===== config.mk =====
export PLATFORM = ihp-sg13g2
export DESIGN_NAME = ring_osc_timer_ctrl
export DESIGN_NICKNAME = d
export VERILOG_FILES = /design/src/rtl/ring_osc_timer_ctrl.sv
export SDC_FILE = /design/constraint.sdc
export NUM_CORES = 1
export LEC_CHECK = 0
export ABC_CLOCK_PERIOD_IN_PS = 1300
export BUFFER_PORTS_ARGS = -buffer_cell sg13g2_buf_2
export CORE_ASPECT_RATIO = 0.7
export CORE_UTILIZATION = 45
export CTS_CLUSTER_SIZE = 8
export DETAILED_ROUTE_END_ITERATION = 8
export GPL_TIMING_DRIVEN = 0
export PLACE_DENSITY_LB_ADDON = 0.08
export REMOVE_ABC_BUFFERS = 1
export SLEW_MARGIN = 20
export SYNTH_ARGS = -nofsm -noshare
export SYNTH_HDL_FRONTEND = slang
export SYNTH_SLANG_ARGS = --single-unit

===== constraint.sdc =====
create_clock -name clk -period 1.3 [get_ports clk]
set_input_delay 0.195 -clock clk [delete_from_list [all_inputs] [get_ports clk]]
set_output_delay 0.195 -clock clk [all_outputs]
set_load 0.1 [all_outputs]

===== src/rtl/ring_osc_timer_ctrl.sv =====
`timescale 1ns/1ps
`default_nettype none
// ============================================================================
// Module   : ring_osc_timer_ctrl
// Brief    : Sequences the ring-oscillator timer and accumulates 2^ACCUM_LOG2
//            synchronised count readings into one handshaked result.
// Revision : 1.0  initial release
// ============================================================================
module ring_osc_timer_ctrl #(
    parameter int WINDOW_W      = 16,
    parameter int ARM_CYCLES    = 4,
    parameter int SETTLE_CYCLES = 4,
    parameter int ACCUM_LOG2    = 2
) (
    input  logic                  clk,
    input  logic                  rst_n,
    input  logic                  start,
    input  logic                  abort,
    input  logic [WINDOW_W-1:0]   window,
    input  logic [7:0]            timer_out,
    output logic                  timer_slow_clk,
    output logic                  timer_enable,
    output logic                  busy,
    output logic                  result_valid,
    input  logic                  result_ready,
    output logic [6+ACCUM_LOG2-1:0] result_count,
    output logic                  result_signal,
    output logic                  result_overflow
);

    localparam int ACC_W = 6 + ACCUM_LOG2;
    localparam int IDX_W = (ACCUM_LOG2 > 0) ? ACCUM_LOG2 : 1;
    localparam int ARM_W = $clog2(ARM_CYCLES + 1);
    localparam int SET_W = $clog2(SETTLE_CYCLES + 1);
    localparam int CNT_W = (WINDOW_W > ARM_W)
                         ? ((WINDOW_W > SET_W) ? WINDOW_W : SET_W)
                         : ((ARM_W > SET_W) ? ARM_W : SET_W);

    localparam logic [CNT_W-1:0] C_ARM_LOAD    = CNT_W'(ARM_CYCLES - 1);
    localparam logic [CNT_W-1:0] C_SETTLE_LOAD = CNT_W'(SETTLE_CYCLES - 1);
    localparam logic [CNT_W-1:0] C_CNT_ONE     = CNT_W'(1);
    localparam logic [IDX_W-1:0] C_IDX_LAST    = IDX_W'((1 << ACCUM_LOG2) - 1);
    localparam logic [IDX_W-1:0] C_IDX_ONE     = IDX_W'(1);

    typedef enum logic [2:0] {
        S_IDLE    = 3'd0,
        S_ARM     = 3'd1,
        S_MEASURE = 3'd2,
        S_SETTLE  = 3'd3,
        S_DONE    = 3'd4
    } state_t;

    state_t             r_state;
    state_t             w_next_state;
    logic [7:0]         r_sync_meta;
    logic [7:0]         r_sync;
    logic [CNT_W-1:0]   r_cnt;
    logic [WINDOW_W-1:0] r_window;
    logic [ACC_W-1:0]   r_acc;
    logic               r_ovf;
    logic [IDX_W-1:0]   r_idx;

    logic               w_cnt_done;
    logic               w_last;
    logic               w_capture;
    logic [ACC_W-1:0]   w_acc_sum;
    logic               w_slow_clk_nxt;
    logic               w_enable_nxt;
    logic               w_busy_nxt;
    logic               w_valid_nxt;

    // Raw timer status is asynchronous; only r_sync is ever consumed.
    always_ff @(posedge clk or negedge rst_n) begin
        if (!rst_n) begin
            r_sync_meta <= '0;
            r_sync      <= '0;
        end else begin
            r_sync_meta <= timer_out;
            r_sync      <= r_sync_meta;
        end
    end

    assign w_cnt_done = (r_cnt == '0);
    assign w_last     = (r_idx == C_IDX_LAST);
    assign w_capture  = (r_state == S_SETTLE) && w_cnt_done && !abort;
    assign w_acc_sum  = r_acc + ACC_W'(r_sync[5:0]);

    always_comb begin
        w_next_state = r_state;
        case (r_state)
            S_IDLE: begin
                if (start && !abort) w_next_state = S_ARM;
            end
            S_ARM: begin
                if (abort)           w_next_state = S_IDLE;
                else if (w_cnt_done) w_next_state = S_MEASURE;
            end
            S_MEASURE: begin
                if (abort)           w_next_state = S_IDLE;
                else if (w_cnt_done) w_next_state = S_SETTLE;
            end
            S_SETTLE: begin
                if (abort)           w_next_state = S_IDLE;
                else if (w_cnt_done) w_next_state = w_last ? S_DONE : S_ARM;
            end
            S_DONE: begin
                if (result_ready || abort) w_next_state = S_IDLE;
            end
            default: w_next_state = S_IDLE;
        endcase

        // Outputs are decoded from the next state and registered, so they
        // line up with the state register without any input-to-output path.
        w_slow_clk_nxt = (w_next_state == S_MEASURE) || (w_next_state == S_SETTLE);
        w_enable_nxt   = (w_next_state == S_ARM) || (w_next_state == S_MEASURE);
        w_busy_nxt     = (w_next_state != S_IDLE);
        w_valid_nxt    = (w_next_state == S_DONE);
    end

    always_ff @(posedge clk or negedge rst_n) begin
        if (!rst_n) begin
            r_state        <= S_IDLE;
            timer_slow_clk <= 1'b0;
            timer_enable   <= 1'b0;
            busy           <= 1'b0;
            result_valid   <= 1'b0;
        end else begin
            r_state        <= w_next_state;
            timer_slow_clk <= w_slow_clk_nxt;
            timer_enable   <= w_enable_nxt;
            busy           <= w_busy_nxt;
            result_valid   <= w_valid_nxt;
        end
    end

    always_ff @(posedge clk or negedge rst_n) begin
        if (!rst_n) begin
            r_cnt    <= '0;
            r_window <= '0;
            r_acc    <= '0;
            r_ovf    <= 1'b0;
            r_idx    <= '0;
        end else begin
            case (r_state)
                S_IDLE: begin
                    if (start && !abort) begin
                        r_window <= (window == '0) ? WINDOW_W'(1) : window;
                        r_acc    <= '0;
                        r_ovf    <= 1'b0;
                        r_idx    <= '0;
                        r_cnt    <= C_ARM_LOAD;
                    end
                end
                S_ARM: begin
                    if (w_cnt_done) r_cnt <= CNT_W'(r_window) - C_CNT_ONE;
                    else            r_cnt <= r_cnt - C_CNT_ONE;
                end
                S_MEASURE: begin
                    if (w_cnt_done) r_cnt <= C_SETTLE_LOAD;
                    else            r_cnt <= r_cnt - C_CNT_ONE;
                end
                S_SETTLE: begin
                    // Settle spans the synchroniser delay, so the frozen
                    // count is fully through r_sync by the last cycle.
                    if (w_cnt_done) begin
                        r_acc <= w_acc_sum;
                        r_ovf <= r_ovf | r_sync[6];
                        r_idx <= w_last ? '0 : (r_idx + C_IDX_ONE);
                        r_cnt <= C_ARM_LOAD;
                    end else begin
                        r_cnt <= r_cnt - C_CNT_ONE;
                    end
                end
                default: r_cnt <= r_cnt;
            endcase
        end
    end

    // Results only change on entry to DONE; aborts leave them untouched.
    always_ff @(posedge clk or negedge rst_n) begin
        if (!rst_n) begin
            result_count    <= '0;
            result_signal   <= 1'b0;
            result_overflow <= 1'b0;
        end else if (w_capture && w_last) begin
            result_count    <= w_acc_sum;
            result_signal   <= r_sync[7];
            result_overflow <= r_ovf | r_sync[6];
        end
    end

endmodule
`default_nettype wire


After elaboration in Yosys (flattened, before gate mapping)
Index checks and enable logic that the tools add are counted.
Operators by class
  add/sub/neg operators: 4
  equality and inequality tests: 11
  muxes and demuxes: 25
  bitwise gates (word level): 1
  reductions and logical operators: 18
Operators with widths (count)
  $mux W16: 4
  $pmux W16 S3: 1
  $logic_not A16 Y1: 2
  $sub A16 B1 Y16 const B: 2
  $mux W3: 9
  $mux W8: 2
  $pmux W8 S2: 1
  $pmux W3 S5: 1
  $eq A3 B2 Y1 const B: 4
  $add A8 B6 Y8: 1
  $eq A3 B1 Y1 const B: 2
  $eq A3 B3 Y1 const B: 2
  $mux W2: 3
  $reduce_bool A3 Y1: 2
  $logic_and A1 B1 Y1: 4
  $ne A2 B2 Y1 const B: 2
  $pmux W2 S2: 1
  $reduce_and A2 Y1: 2
  $logic_not A3 Y1: 1
  $logic_or A1 B1 Y1: 3
  $reduce_and A3 Y1: 1
  $add A2 B1 Y2 const B: 1
  $eq A2 B2 Y1 const B: 1
  $mux W1: 2
  other kinds (5): 5
Storage, ports and cells
  flip-flop bits (word level): 76
  input bits: 29
  output and inout bits: 14
  word-level logic and storage cells: 74

Longest topological paths before layout
Gate-level depths: netlist (run 1).
  word-level depth: 7
  gate-level depth with buffers: 9
  mapped depth without buffers: 7

Worst setup path before layout (run 1)
No wires, ideal clock.
  kind: reg2reg
  start point: reg timer_slow_clk (netlist name)
  end point: reg r_cnt[13]
  library setup time: 0.121 ns
  data arrival time: 1.410 ns
  setup slack: -0.231 ns
  cell stages (with the launch flop): 9
  path buffers: 2
  path through: dfrbpq_1 -> buf_1 -> nor2_1 -> nor2_1 -> nand2b_1 -> buf_1 -> o21ai_1 -> a221oi_1 -> inv_1
RTL lines
  to (signal assigned): line 155  | if (w_cnt_done) r_cnt <= CNT_W'(r_window) - C_CNT_ONE;
  to (signal assigned): line 156  | else r_cnt <= r_cnt - C_CNT_ONE;
  to (signal assigned): line 160  | else r_cnt <= r_cnt - C_CNT_ONE;
  to (decl): line 57  | logic [CNT_W-1:0] r_cnt;

Worst setup path after layout (run 1)
  start point: reg r_cnt[1]
  end point: reg r_cnt[4]
Between the ends
  word-level cells in the longest chain between the ends: 3
Ends and longest elaborated chain
  $sub A16 B1 Y16 or $logic_not A16 Y1 (tied branches)
  $mux W16, on equally long branches: line 155, 159, 165
  $pmux W16 S3 *: line 144  | case (r_state)
Mark *: on every way between the ends. The rest lies on a longest branch, timed or not.
A chain may end at the register's enable or synchronous reset.

==> impl_results.md, run 1 <==
* CTS max path bufs at 2
* Failing checks: fanout limit, setup timing
* Comb pwr share at 19.2%
* Largest net degree at the start of global routing at 17
* Startpoint types: flop
* ANT nets after route at 0
* Chip height at roughly 140 um
* P_leak at between 300 and 400 nW
* DP HPWL at around 9000 um
* Share of layout cells above drive strength 1 at 25.2%
* Synth-to-layout area growth at 34.9%
* Worst Hold Class: input port to flop
* Layout Skew at 0.00626 ns
* Via-to-Cell Ratio at ~6.1
* Vias at between 3000 and 4000
* Mapped Area at 6630 um2
* Fmax at 0.703 GHz
* Setup ws final at -0.122 ns
* RSZ-0062 raised after global routing: yes
* CTS tree: done
* Gr usage total at under 10%
* DRC Markers at 0
* CP Capture Type: flop
* Clk slew on worst S/H paths at 0.03 ns
* Initial core utilization at 46.7%
* Sink Count at 74
* Post-synthesis simple-gate area fraction at 18.8%
* Pwr per Cell Area at 887 nW/um2
* Largest family of logic cells by synthesized area: simple AND/OR/NAND/NOR gates
* VDD IR max at around 0.028 V
* Max FO, Critical Path at 8
* Sw frac at 23.0%
* Worst-margin pin slew at 0.348 ns
* Seq/Total Area, Yosys at 54.7%
* Tcrit/Tclk final at 109%
* Die area at approximately 25000 um2
* Placeable Area at ~14000 um2
* Fillers at around 710
* XOR/XNOR Fraction of Synth Area at 5.91%
* DIE WIDTH at 180 um
* MaxCap Viol Count at 0
* Setup-failing EPs final at 27
* Tapcell Cnt at 0
* Final setup TNS at -1.63 ns
* Final WL at approximately 14000 um
* Endpoints failing hold at 0
* Minimum clock period at ~1.4 ns
* Vias in the first global route at 3417
* Status: complete, but fails checks
* WL Metal2 at 6470 um
* DR WL Metal4 at 454 um
* Cell total after placement at 431
* Crit path DAT at 1.58 ns
* Worst skew pair latency at 0.29 ns
* Final slew viol count at 0
* Initial antenna violation count at 0
* Final std cells w/o fill at 540
* Internal power at 0.00611 W
* H-tree levels at 4
* First-pass GRT wire length at 21000 um
* RD Place Congestion at 0.500
* Mean Syn Cell Area at roughly 18 um2
* Mux cell area share after synthesis at 4.65%
* Synth Instances at 373
* Initial drt markers at 237
* Worst hold slack at between 0.1 and 0.15 ns
* Clock power frac at 32.8%
* Switching power of the nets at about 0.0018 W
* TritonRoute pass-1 iters at 4
* Max-fanout violation count at 1
* Library cells used by synthesis at 31
* Nets@finish at 565
* Syn. warnings at 1
* I/O Buffers at 42
* Crit Path Class: flop to flop
* Worst EP required at 1.46 ns
* FP Rows at 26
* Clk root buf: buf_8
* # diodes at 0
* Part of the power in registers at 48.0%
* TritonCTS Buffers at 17
* DR WL/cell at around 25 um
* Slew margin rel. at roughly 86%
* Detail Route Metal3 WL at 6720 um
* Synth Register Bits at 74
* Top Ports at 43
* Post-synthesis compound-gate area fraction at 13.5%
* Total gr overflow at 0
[cells by family after synthesis]
family / after synthesis
buffers and inverters: 25
flip-flops: 74
multiplexers: 17
AO/OA/AOI/OAI: 90
AND/OR/NAND/NOR: 140
XOR/XNOR: 27
[power by group through the flow]
stage | sequential [W] | clock (W) | combinational (W)
after global placement | 0.00380 | 0 | 0.00107
final | 0.00381 | 0.00261 | 0.00152
after global routing | 0.00385 | 0.00274 | 0.00167
after CTS | 0.00381 | 0.00264 | 0.00134
after detailed placement | 0.00380 | 0 | 0.00111
after floorplan | 0.00383 | 0 | 0.000730
[registers in the layout, indices dropped and copies added (netlist names), 2 cells and up]
signal / flops
r_state: 2
r_idx: 2
r_sync: 8
r_sync_meta: 8
r_acc: 8
r_cnt: 16
r_window: 16
result_count: 8
[metal layers]
| layer | global-route usage, % | vias up | share of wire (%) |
|---|---|---|---|
| Metal5 | 0 | - | 0 |
| Metal4 | 0 | 0 | 3.3 |
| Metal3 | 13.3 | 69 | 49 |
| Metal2 | 17.7 | 1501 | 47 |
| Metal1 | - | 1698 | - |
[what timing repair did]
item,in CTS,in global routing
pin swaps,25,44
setup buffers,53,37
gates cloned,0,0
hold buffers,8,0
resized for setup,48,35
endpoints found under the setup margin,56,47
hold endpoints to repair,8,0
[cells in the mapped netlist]
cell / count / area (um2)
xor2_1: 14 / 203
nor4_1: 6 / 65.3
nor4_2: 2 / 43.5
inv_1: 13 / 70.8
or3_1: 4 / 50.8
dfrbpq_1: 74 / 3630
mux2_1: 17 / 308
buf_1: 8 / 58.1
nor3_1: 23 / 209
and4_1: 3 / 43.5
a21oi_1: 13 / 118
nor2b_1: 11 / 99.8
or2_1: 4 / 36.3
o21ai_1: 53 / 481
a21o_1: 8 / 102
nor2_2: 1 / 10.9
nor2_1: 25 / 181
buf_2: 4 / 36.3
and3_1: 1 / 12.7
nand3_1: 7 / 63.5
a221oi_1: 5 / 72.6
a22oi_1: 10 / 108
nand3b_1: 1 / 12.7
a21oi_2: 1 / 14.5
or4_1: 1 / 14.5
xnor2_1: 13 / 189
nand2b_1: 6 / 54.4
nand2_1: 36 / 261
nand4_1: 1 / 10.9
nand2_2: 1 / 10.9
and2_1: 7 / 63.5
[layout by cell type (no fill, tap or decap), types with 7 or more instances in the layout]
master	n
buf_1	84
nor3_1	14
nand3_1	7
buf_16	16
nor2_1	16
dfrbpq_1	59
inv_1	19
dlygate4sd3_1	8
a22oi_1	10
o21ai_1	53
mux2_1	17
buf_2	54
nor2_2	10
nand2_1	34
dfrbpq_2	15
a21oi_1	10
xnor2_1	13
buf_8	8
xor2_1	14
nor3_2	9
a21o_1	8
[final cells by class]
type	count	area [um2]	share of cell area (%)
multi-input cells	274	3000	33.6
repair buffers	156	1440	16.1
clock buffers	17	749	8.37
inverters	13	70.8	0.791
flip-flops and latches	74	3650	40.8
clock inverters	6	32.7	0.365
[metrics by stage]
stage	power [W]	setup slack, ns	util, %	cell area, um2
CTS	0.00779	-0.0759	60.6	8610
global route	0.00826	-0.209	63.0	8950
detailed placement	0.00491	-0.466	50.2	7120
finish	0.00794	-0.122	63.0	8950
floorplan	0.00456	-0.612	-	6540
global placement	0.00487	-0.859	48.7	6920
[final timing paths]
path | start | end | slack (ns) | cells after the start
setup / recovery | r_cnt[1] | r_cnt[4] | -0.12 | 9
hold / removal | window[0] | r_window[0] | 0.10 | 3
setup reg to reg | r_cnt[1] | r_cnt[4] | -0.12 | 9
max in group asynchronous | rst_n | result_count[0] | 0.58 | 4
hold reg to reg | r_sync_meta[1] | r_sync[1] | 0.19 | 0
min in group asynchronous | rst_n | result_count[4] | 0.22 | 2
[worst max-delay path: stages, from the launching register on]
cell and delay (ns):
dfrbpq_2 0.20, buf_1 0.08, or3_1 0.19, nor2_2 0.09, nand2b_1 0.12, nor2_2 0.09
and4_2 0.23, buf_8 0.10, a22oi_1 0.07, o21ai_1 0.12
Note: power is estimated with default switching activity, not from simulation.
==> run 2: changes to the inputs <==
PLACE_DENSITY = 0.65   (was default)
PLACE_DENSITY_LB_ADDON = default   (was 0.08)
==> run 2 against run 1 <==
Net effect:
- the run still ends with fanout limit, setup timing unresolved
- non-clock buffer count is 11 lower
- global-route usage about the same
- largest cell class unchanged
- sequential power barely moved
- count of clock-buffer cells in the layout unchanged
- design area grew 0.12%
- hold slack got worse by 0.0013 ns
- critical path type unchanged
- clock power about the same
- highest routed layer unchanged
- register-to-register slack about the same
==> impl_results.md, run 2 (synthesized netlist as in run 1, its figures left out) <==
* Status: complete, but fails checks
* Failing checks: fanout limit, setup timing
* Max FO, Critical Path at 6 (-2)
* Clock power frac at 32.7% (about the same)
* TritonRoute pass-1 iters at 4 (unchanged)
* # diodes at 0 (unchanged)
* CP Capture Type: flop
* Top Registers: r_cnt: 16 flops, r_window: 16 flops
* CTS tree: done
* DRC Markers at 0 (unchanged)
* TritonCTS Buffers at 17 (unchanged)
* FP Rows at 26 (unchanged)
* Fmax at 0.707 GHz (+0.50%)
* Via-to-Cell Ratio at 6.37 (+5.3%)
* RR Startpoint: r_acc[1]
* Max-fanout violation count at 1 (unchanged)
* Share of layout cells above drive strength 1 at 27.2% (+2.0 points)
* P_leak at 402 nW (+0.62%)
* GR Util Metal4 at 0.0968% (+0.097 points)
* Internal power at 0.00616 W (+0.72%)
* Grt peak-use layer: Metal2
* Chip height at 137 um (unchanged)
* I/O Buffers at 42 (unchanged)
* Sw frac at 23.4% (+0.38 points)
* H-tree levels at 4 (unchanged)
* Clk root buf: buf_8
* Clk slew on worst S/H paths at 0.03 ns (about the same)
* Power Total at 0.00804 W (+1.2%)
* Placeable Area at 14200 um2 (unchanged)
* VDD IR max at 0.0131 V (-54%)
* Die area at 24600 um2 (unchanged)
* MaxCap Viol Count at 0 (unchanged)
* Worst EP required at 1.47 ns (about the same)
* Switching power of the nets at 0.00188 W (+2.9%)
* Terminus of the critical flop-to-flop path: r_acc[5]
* Sink Count at 74 (unchanged)
* Vias at 3372 (+3.2%)
* Layout Skew at 0.00422 ns (-0.00205 ns)
* Startpoint types: flop
* Setup slack at placement at -0.361 ns (+0.105 ns)
* Pwr per Cell Area at 897 nW/um2 (+1.1%)
* Endpoints failing hold at 0 (unchanged)
* RSZ-0062 raised after global routing: yes
* Top Ports at 43 (unchanged)
* Part of the power in registers at 47.5% (-0.5 points)
* Largest net degree at the start of global routing at 17 (unchanged)
* Most common cell after layout, fill and taps aside: buf_1
* Gr usage total at 7.63% (+0.024 points)
* DR WL/cell at 26.4 um (+4.5%)
* Tcrit/Tclk final at 109% (-0.55 points)
* Core Util, Final at 63.1% (+0.077 points)
* Initial core utilization at 46.7% (unchanged)
* DIE WIDTH at 180 um (unchanged)
* Comb pwr share at 19.8% (+0.6 points)
* Slew margin rel. at 87.9% (+1.8 points)
* Setup ws final at -0.115 ns (+0.00712 ns)
* Crit Path Class: flop to flop
* Tapcell Cnt at 0 (unchanged)
* Crit path DAT at 1.59 ns (about the same)
* Vias in the first global route at 3357 (-1.8%)
* First-pass GRT wire length at 21200 um (+1.2%)
* Commonest non-fill, non-tap cells in the layout: buf_1 (69), dfrbpq_1 (58), buf_2 (55), o21ai_1 (53), nand2_1 (33)
* CTS max path bufs at 2 (unchanged)
* Total gr overflow at 0 (unchanged)
* ANT nets after route at 0 (unchanged)
* Worst-margin pin slew at 0.302 ns (-0.0454 ns)
* Reg2Reg Depth at 8 (-1)
* Worst hold slack at 0.100 ns (-0.00130 ns)
* Hold path endpoint: r_window[0]
* RD Place Congestion at 0.490 (-1.9%)
* R2R setup slack at -0.11 ns (about the same)
* Worst skew pair latency at 0.29 ns (about the same)
* Worst Hold Class: input port to flop
* Nets@finish at 554 (-1.9%)
* Synth-to-layout area growth at 35.1%
* Initial drt markers at 232 (-2.1%)
* Minimum clock period at 1.41 ns (-0.00713 ns)
* Final slew viol count at 0 (unchanged)
* Hold Path Depth at 3 (unchanged)
* HP Start: window[0]
* Final WL at 14000 um (+2.4%)
* Setup-failing EPs final at 22 (-19%)
* DP HPWL at 8990 um (about the same)
* Initial antenna violation count at 0 (unchanged)
* Metal2 Use GR at 18.6% (+0.91 points)
* Metal3 usage at 12.7% (-0.64 points)
-- run 2: how the worst max path moves through the flow --
stage / from / end / slack, ns / cells past startpoint
floorplan: timer_slow_clk / r_acc[1] / -0.61 / 6
global placement: timer_slow_clk / r_acc[7] / -0.78 / 6
detailed placement: r_cnt[0] / result_count[5] / -0.36 / 7
CTS: r_acc[1] / r_acc[7] / -0.07 / 7
global route: r_sync[0] / r_acc[5] / -0.25 / 8
finish: r_acc[1] / r_acc[5] / -0.11 / 8
-- run 2: worst max-delay path: stages (launching register included) --
cell and delay, ns:
dfrbpq_2 0.19, nand3_1 0.11, a221oi_1 0.22, a21oi_2 0.15
buf_1 0.15, a21o_1 0.15, a221oi_1 0.19, o21ai_1 0.09
nand2_1 0.04
-- run 2: cell type report --
type | count | area, um2
fill | 679 | 5240
sequential | 74 | 3650
multi-input combinational | 274 | 3040
timing repair buffer | 145 | 1420
clock buffer | 17 | 749
inverter | 13 | 70.8
clock inverter | 6 | 32.7
-- run 2: through the flow --
step | setup TNS (ns) | area (um2) | instances
floorplan | -16.35 | 6540 | 361
global placement | -27.64 | 6920 | 403
detailed placement | -11.83 | 7120 | 431
CTS | -0.312 | 8510 | 500
global route | -4.17 | 8960 | 529
finish | -0.993 | 8960 | 529
-- run 2: metal layers --
layer | wire, um | part of all wire, %
Metal2 | 6790 | 49
Metal5 | 0 | 0
Metal4 | 742 | 5.3
Metal3 | 6430 | 46
-- run 2: timing repair --
| item | CTS | global route |
|---|---|---|
| hold buffers | 8 | 0 |
| pin swaps | 25 | 32 |
| gates resized for setup | 51 | 35 |
| hold endpoints to repair | 8 | 0 |
| cloned | 0 | 0 |
| setup buffers | 39 | 30 |
| setup endpoints to repair | 55 | 49 |
-- run 2: power by group through the flow --
stage               Combinational, W  Clock, W  Sequential, W
finish                       0.00159   0.00263        0.00382
floorplan                   0.000730         0        0.00383
global placement             0.00106         0        0.00380
CTS                          0.00131   0.00266        0.00381
detailed placement           0.00111         0        0.00380
global route                 0.00174   0.00276        0.00386
==> run 3: changes to the inputs <==
BUFFER_PORTS_ARGS = -buffer_cell sg13g2_buf_4   (was -buffer_cell sg13g2_buf_2)
CTS_BUF_LIST = sg13g2_buf_8 sg13g2_buf_16   (was default)
==> run 3 against run 2 <==
Net effect:
- register-to-register slack worse by 0.02 ns
- critical path depth grew 1
- the run still ends with fanout limit, setup timing unresolved
- sequential power barely moved
==> impl_results.md, run 3 (synthesized netlist as in run 1, its figures left out) <==
* Status: complete, but fails checks
* Failing checks: fanout limit, setup timing
* DRC Markers at 0 (unchanged)
* Worst skew pair latency at 0.29 ns (about the same)
* Gr usage total at 7.64% (+0.0081 points)
* Post-route cell area at 9180 um2 (+2.4%)
* Initial drt markers at 278 (+20%)
* CP Capture Type: flop
* Vias in the first global route at 3271 (-2.6%)
* FP Rows at 26 (unchanged)
* Initial core utilization at 46.7% (unchanged)
* Sink Count at 74 (unchanged)
* First-pass GRT wire length at 21200 um (about the same)
* Most common cell after layout, fill and taps aside: buf_1
* CTS max path bufs at 2 (unchanged)
* Slew margin rel. at 86.5% (-1.4 points)
* Crit-path slowest cell: a221oi_1
* Minimum clock period at 1.44 ns (+0.0241 ns)
* P_leak at 395 nW (-1.7%)
* # diodes at 0 (unchanged)
* Largest net degree at the start of global routing at 17 (unchanged)
* Final setup TNS at -0.710 ns (+0.283 ns)
* Layout Skew at 0.0103 ns (+0.00610 ns)
* DIE WIDTH at 180 um (unchanged)
* Tapcell Cnt at 0 (unchanged)
* I/O Buffers at 42 (unchanged)
* Crit-path cells: nand3_1 -> a221oi_1 -> a21oi_2 -> buf_1 -> buf_8 -> a21o_1 -> a221oi_1 -> o21ai_1 -> nand2_1
* Worst Hold Class: input port to flop
* Max-fanout violation count at 1 (unchanged)
* Synth-to-layout area growth at 38.4%
* Endpoints failing hold at 0 (unchanged)
* TritonRoute pass-1 iters at 4 (unchanged)
* ANT nets after route at 0 (unchanged)
* Top Registers: r_cnt: 16 flops, r_window: 16 flops
* CTS tree: done
* Startpoint types: flop
* Placeable Area at 14200 um2 (unchanged)
* Setup ws final at -0.139 ns (-0.0241 ns)
* WL Metal2 at 6760 um (-0.53%)
* Commonest non-fill, non-tap cells in the layout: buf_1 (78), dfrbpq_1 (56), o21ai_1 (53), buf_4 (47), nand2_1 (32)
* Initial antenna violation count at 0 (unchanged)
* Worst-margin pin slew at 0.338 ns (+0.0355 ns)
* Crit path buffers/inverters at 2 (+1)
* Vias at 3360 (-0.36%)
* Share of layout cells above drive strength 1 at 26.4% (-0.87 points)
* Max FO, Critical Path at 5 (-1)
* Crit path largest cell delay at 0.23 ns (about the same)
* H-tree levels at 4 (unchanged)
* Clk slew on worst S/H paths at 0.03 ns (about the same)
* Fmax at 0.695 GHz (-1.7%)
* Final WL at 13900 um (-0.24%)
* Worst EP required at 1.47 ns (about the same)
* Crit Path Class: flop to flop
* Top delay family on crit path: compound AO/OA/AOI/OAI gates
* Final slew viol count at 0 (unchanged)
* TritonCTS Buffers at 17 (unchanged)
* MaxCap Viol Count at 0 (unchanged)
* Total gr overflow at 0 (unchanged)
* Top Ports at 43 (unchanged)
* Area post-placement at 7360 um2 (+3.3%)
* Pwr per Cell Area at 886 nW/um2 (-1.3%)
* Detail Route Metal3 WL at 6280 um (-2.3%)
* Tcrit/Tclk final at 111% (+1.9 points)
* RD Place Congestion at 0.490 (about the same)
* DR WL Metal4 at 891 um (+20%)
* Die area at 24600 um2 (unchanged)
* Setup-failing EPs final at 13 (-41%)
* DR WL/cell at 26.0 um (-1.4%)
* Top cell by count, worst path: a221oi_1
* Chip height at 137 um (unchanged)
* VDD IR max at 0.00874 V (-33%)
* R2R setup slack at -0.14 ns (-0.02 ns)
* Nets@finish at 560 (+1.1%)
* RSZ-0062 raised after global routing: yes
* Clk root buf: buf_8
* DP HPWL at 9360 um (+4.1%)
* Crit path DAT at 1.61 ns (+0.02 ns)
* Via-to-Cell Ratio at 6.28 (-1.5%)
[run 3: changes by cell type in the layout (fill, tap and decap cells not counted), sizes merged]
| cell | before | now |
|---|---|---|
| buf | 154 | 160 |
[run 3: per-layer routing]
| layer | share of wire (%) | global-route usage [%] | vias to the layer above |
|---|---|---|---|
| Metal2 | 49 | 18.9 | 1517 |
| Metal3 | 45 | 12.4 | 151 |
| Metal4 | 6.4 | 0.194 | 0 |
| Metal5 | 0 | 0 | - |
| Metal1 | - | - | 1692 |
[run 3: report_power, final]
group	switching, W	internal (W)	total (W)
clock network	0.000751	0.00185	0.00260
registers	0.000259	0.00358	0.00384
logic	0.000895	0.000794	0.00169
total	0.00190	0.00622	0.00813
[run 3: through the flow]
step / hold slack [ns] / utilization [%] / std cells / power (W) / setup slack (ns)
CTS: 0.0625 / 62.1 / 507 / 0.00787 / -0.0759
finish: 0.0705 / 64.6 / 535 / 0.00813 / -0.139
global placement: 0.184 / 50.3 / 403 / 0.00489 / -0.771
floorplan: 0.184 / - / 361 / 0.00456 / -0.612
global route: 0.0264 / 64.6 / 535 / 0.00843 / -0.258
detailed placement: 0.184 / 51.8 / 432 / 0.00496 / -0.414
[run 3: what timing repair did]
| action | in CTS | in global routing |
|---|---|---|
| hold endpoints to repair | 8 | 0 |
| hold buffers | 8 | 0 |
| pin swaps | 27 | 42 |
| gates resized for setup | 49 | 40 |
| setup buffers | 46 | 38 |
| endpoints found under the setup margin | 56 | 49 |
[run 3: area by class of cell]
class                           count  area, um2
Fill cell                         668       5020
Sequential cell                    74       3660
Multi-Input combinational cell    274       3020
Timing Repair Buffer              151       1640
Clock buffer                       17        749
Inverter                           13       70.8
Clock inverter                      6       32.7
[run 3: path summary, 6_finish.rpt]
| path | endpoint | startpoint | cells past startpoint |
|---|---|---|---|
| min in group asynchronous | r_window[8] | rst_n | 2 |
| min | r_state[2] | abort | 2 |
| max | r_acc[5] | r_acc[1] | 9 |
| max reg2reg | r_acc[5] | r_acc[1] | 9 |
| min reg2reg | r_sync[2] | r_sync_meta[2] | 0 |
| max in group asynchronous | r_acc[5] | rst_n | 5 |
[run 3: worst register-to-register path, stage delays in order (launching register included)]
cell,delay (ns)
dfrbpq_2,0.19
nand3_1,0.11
a221oi_1,0.23
a21oi_2,0.16
buf_1,0.12
buf_8,0.09
a21o_1,0.11
a221oi_1,0.18
o21ai_1,0.08
nand2_1,0.05
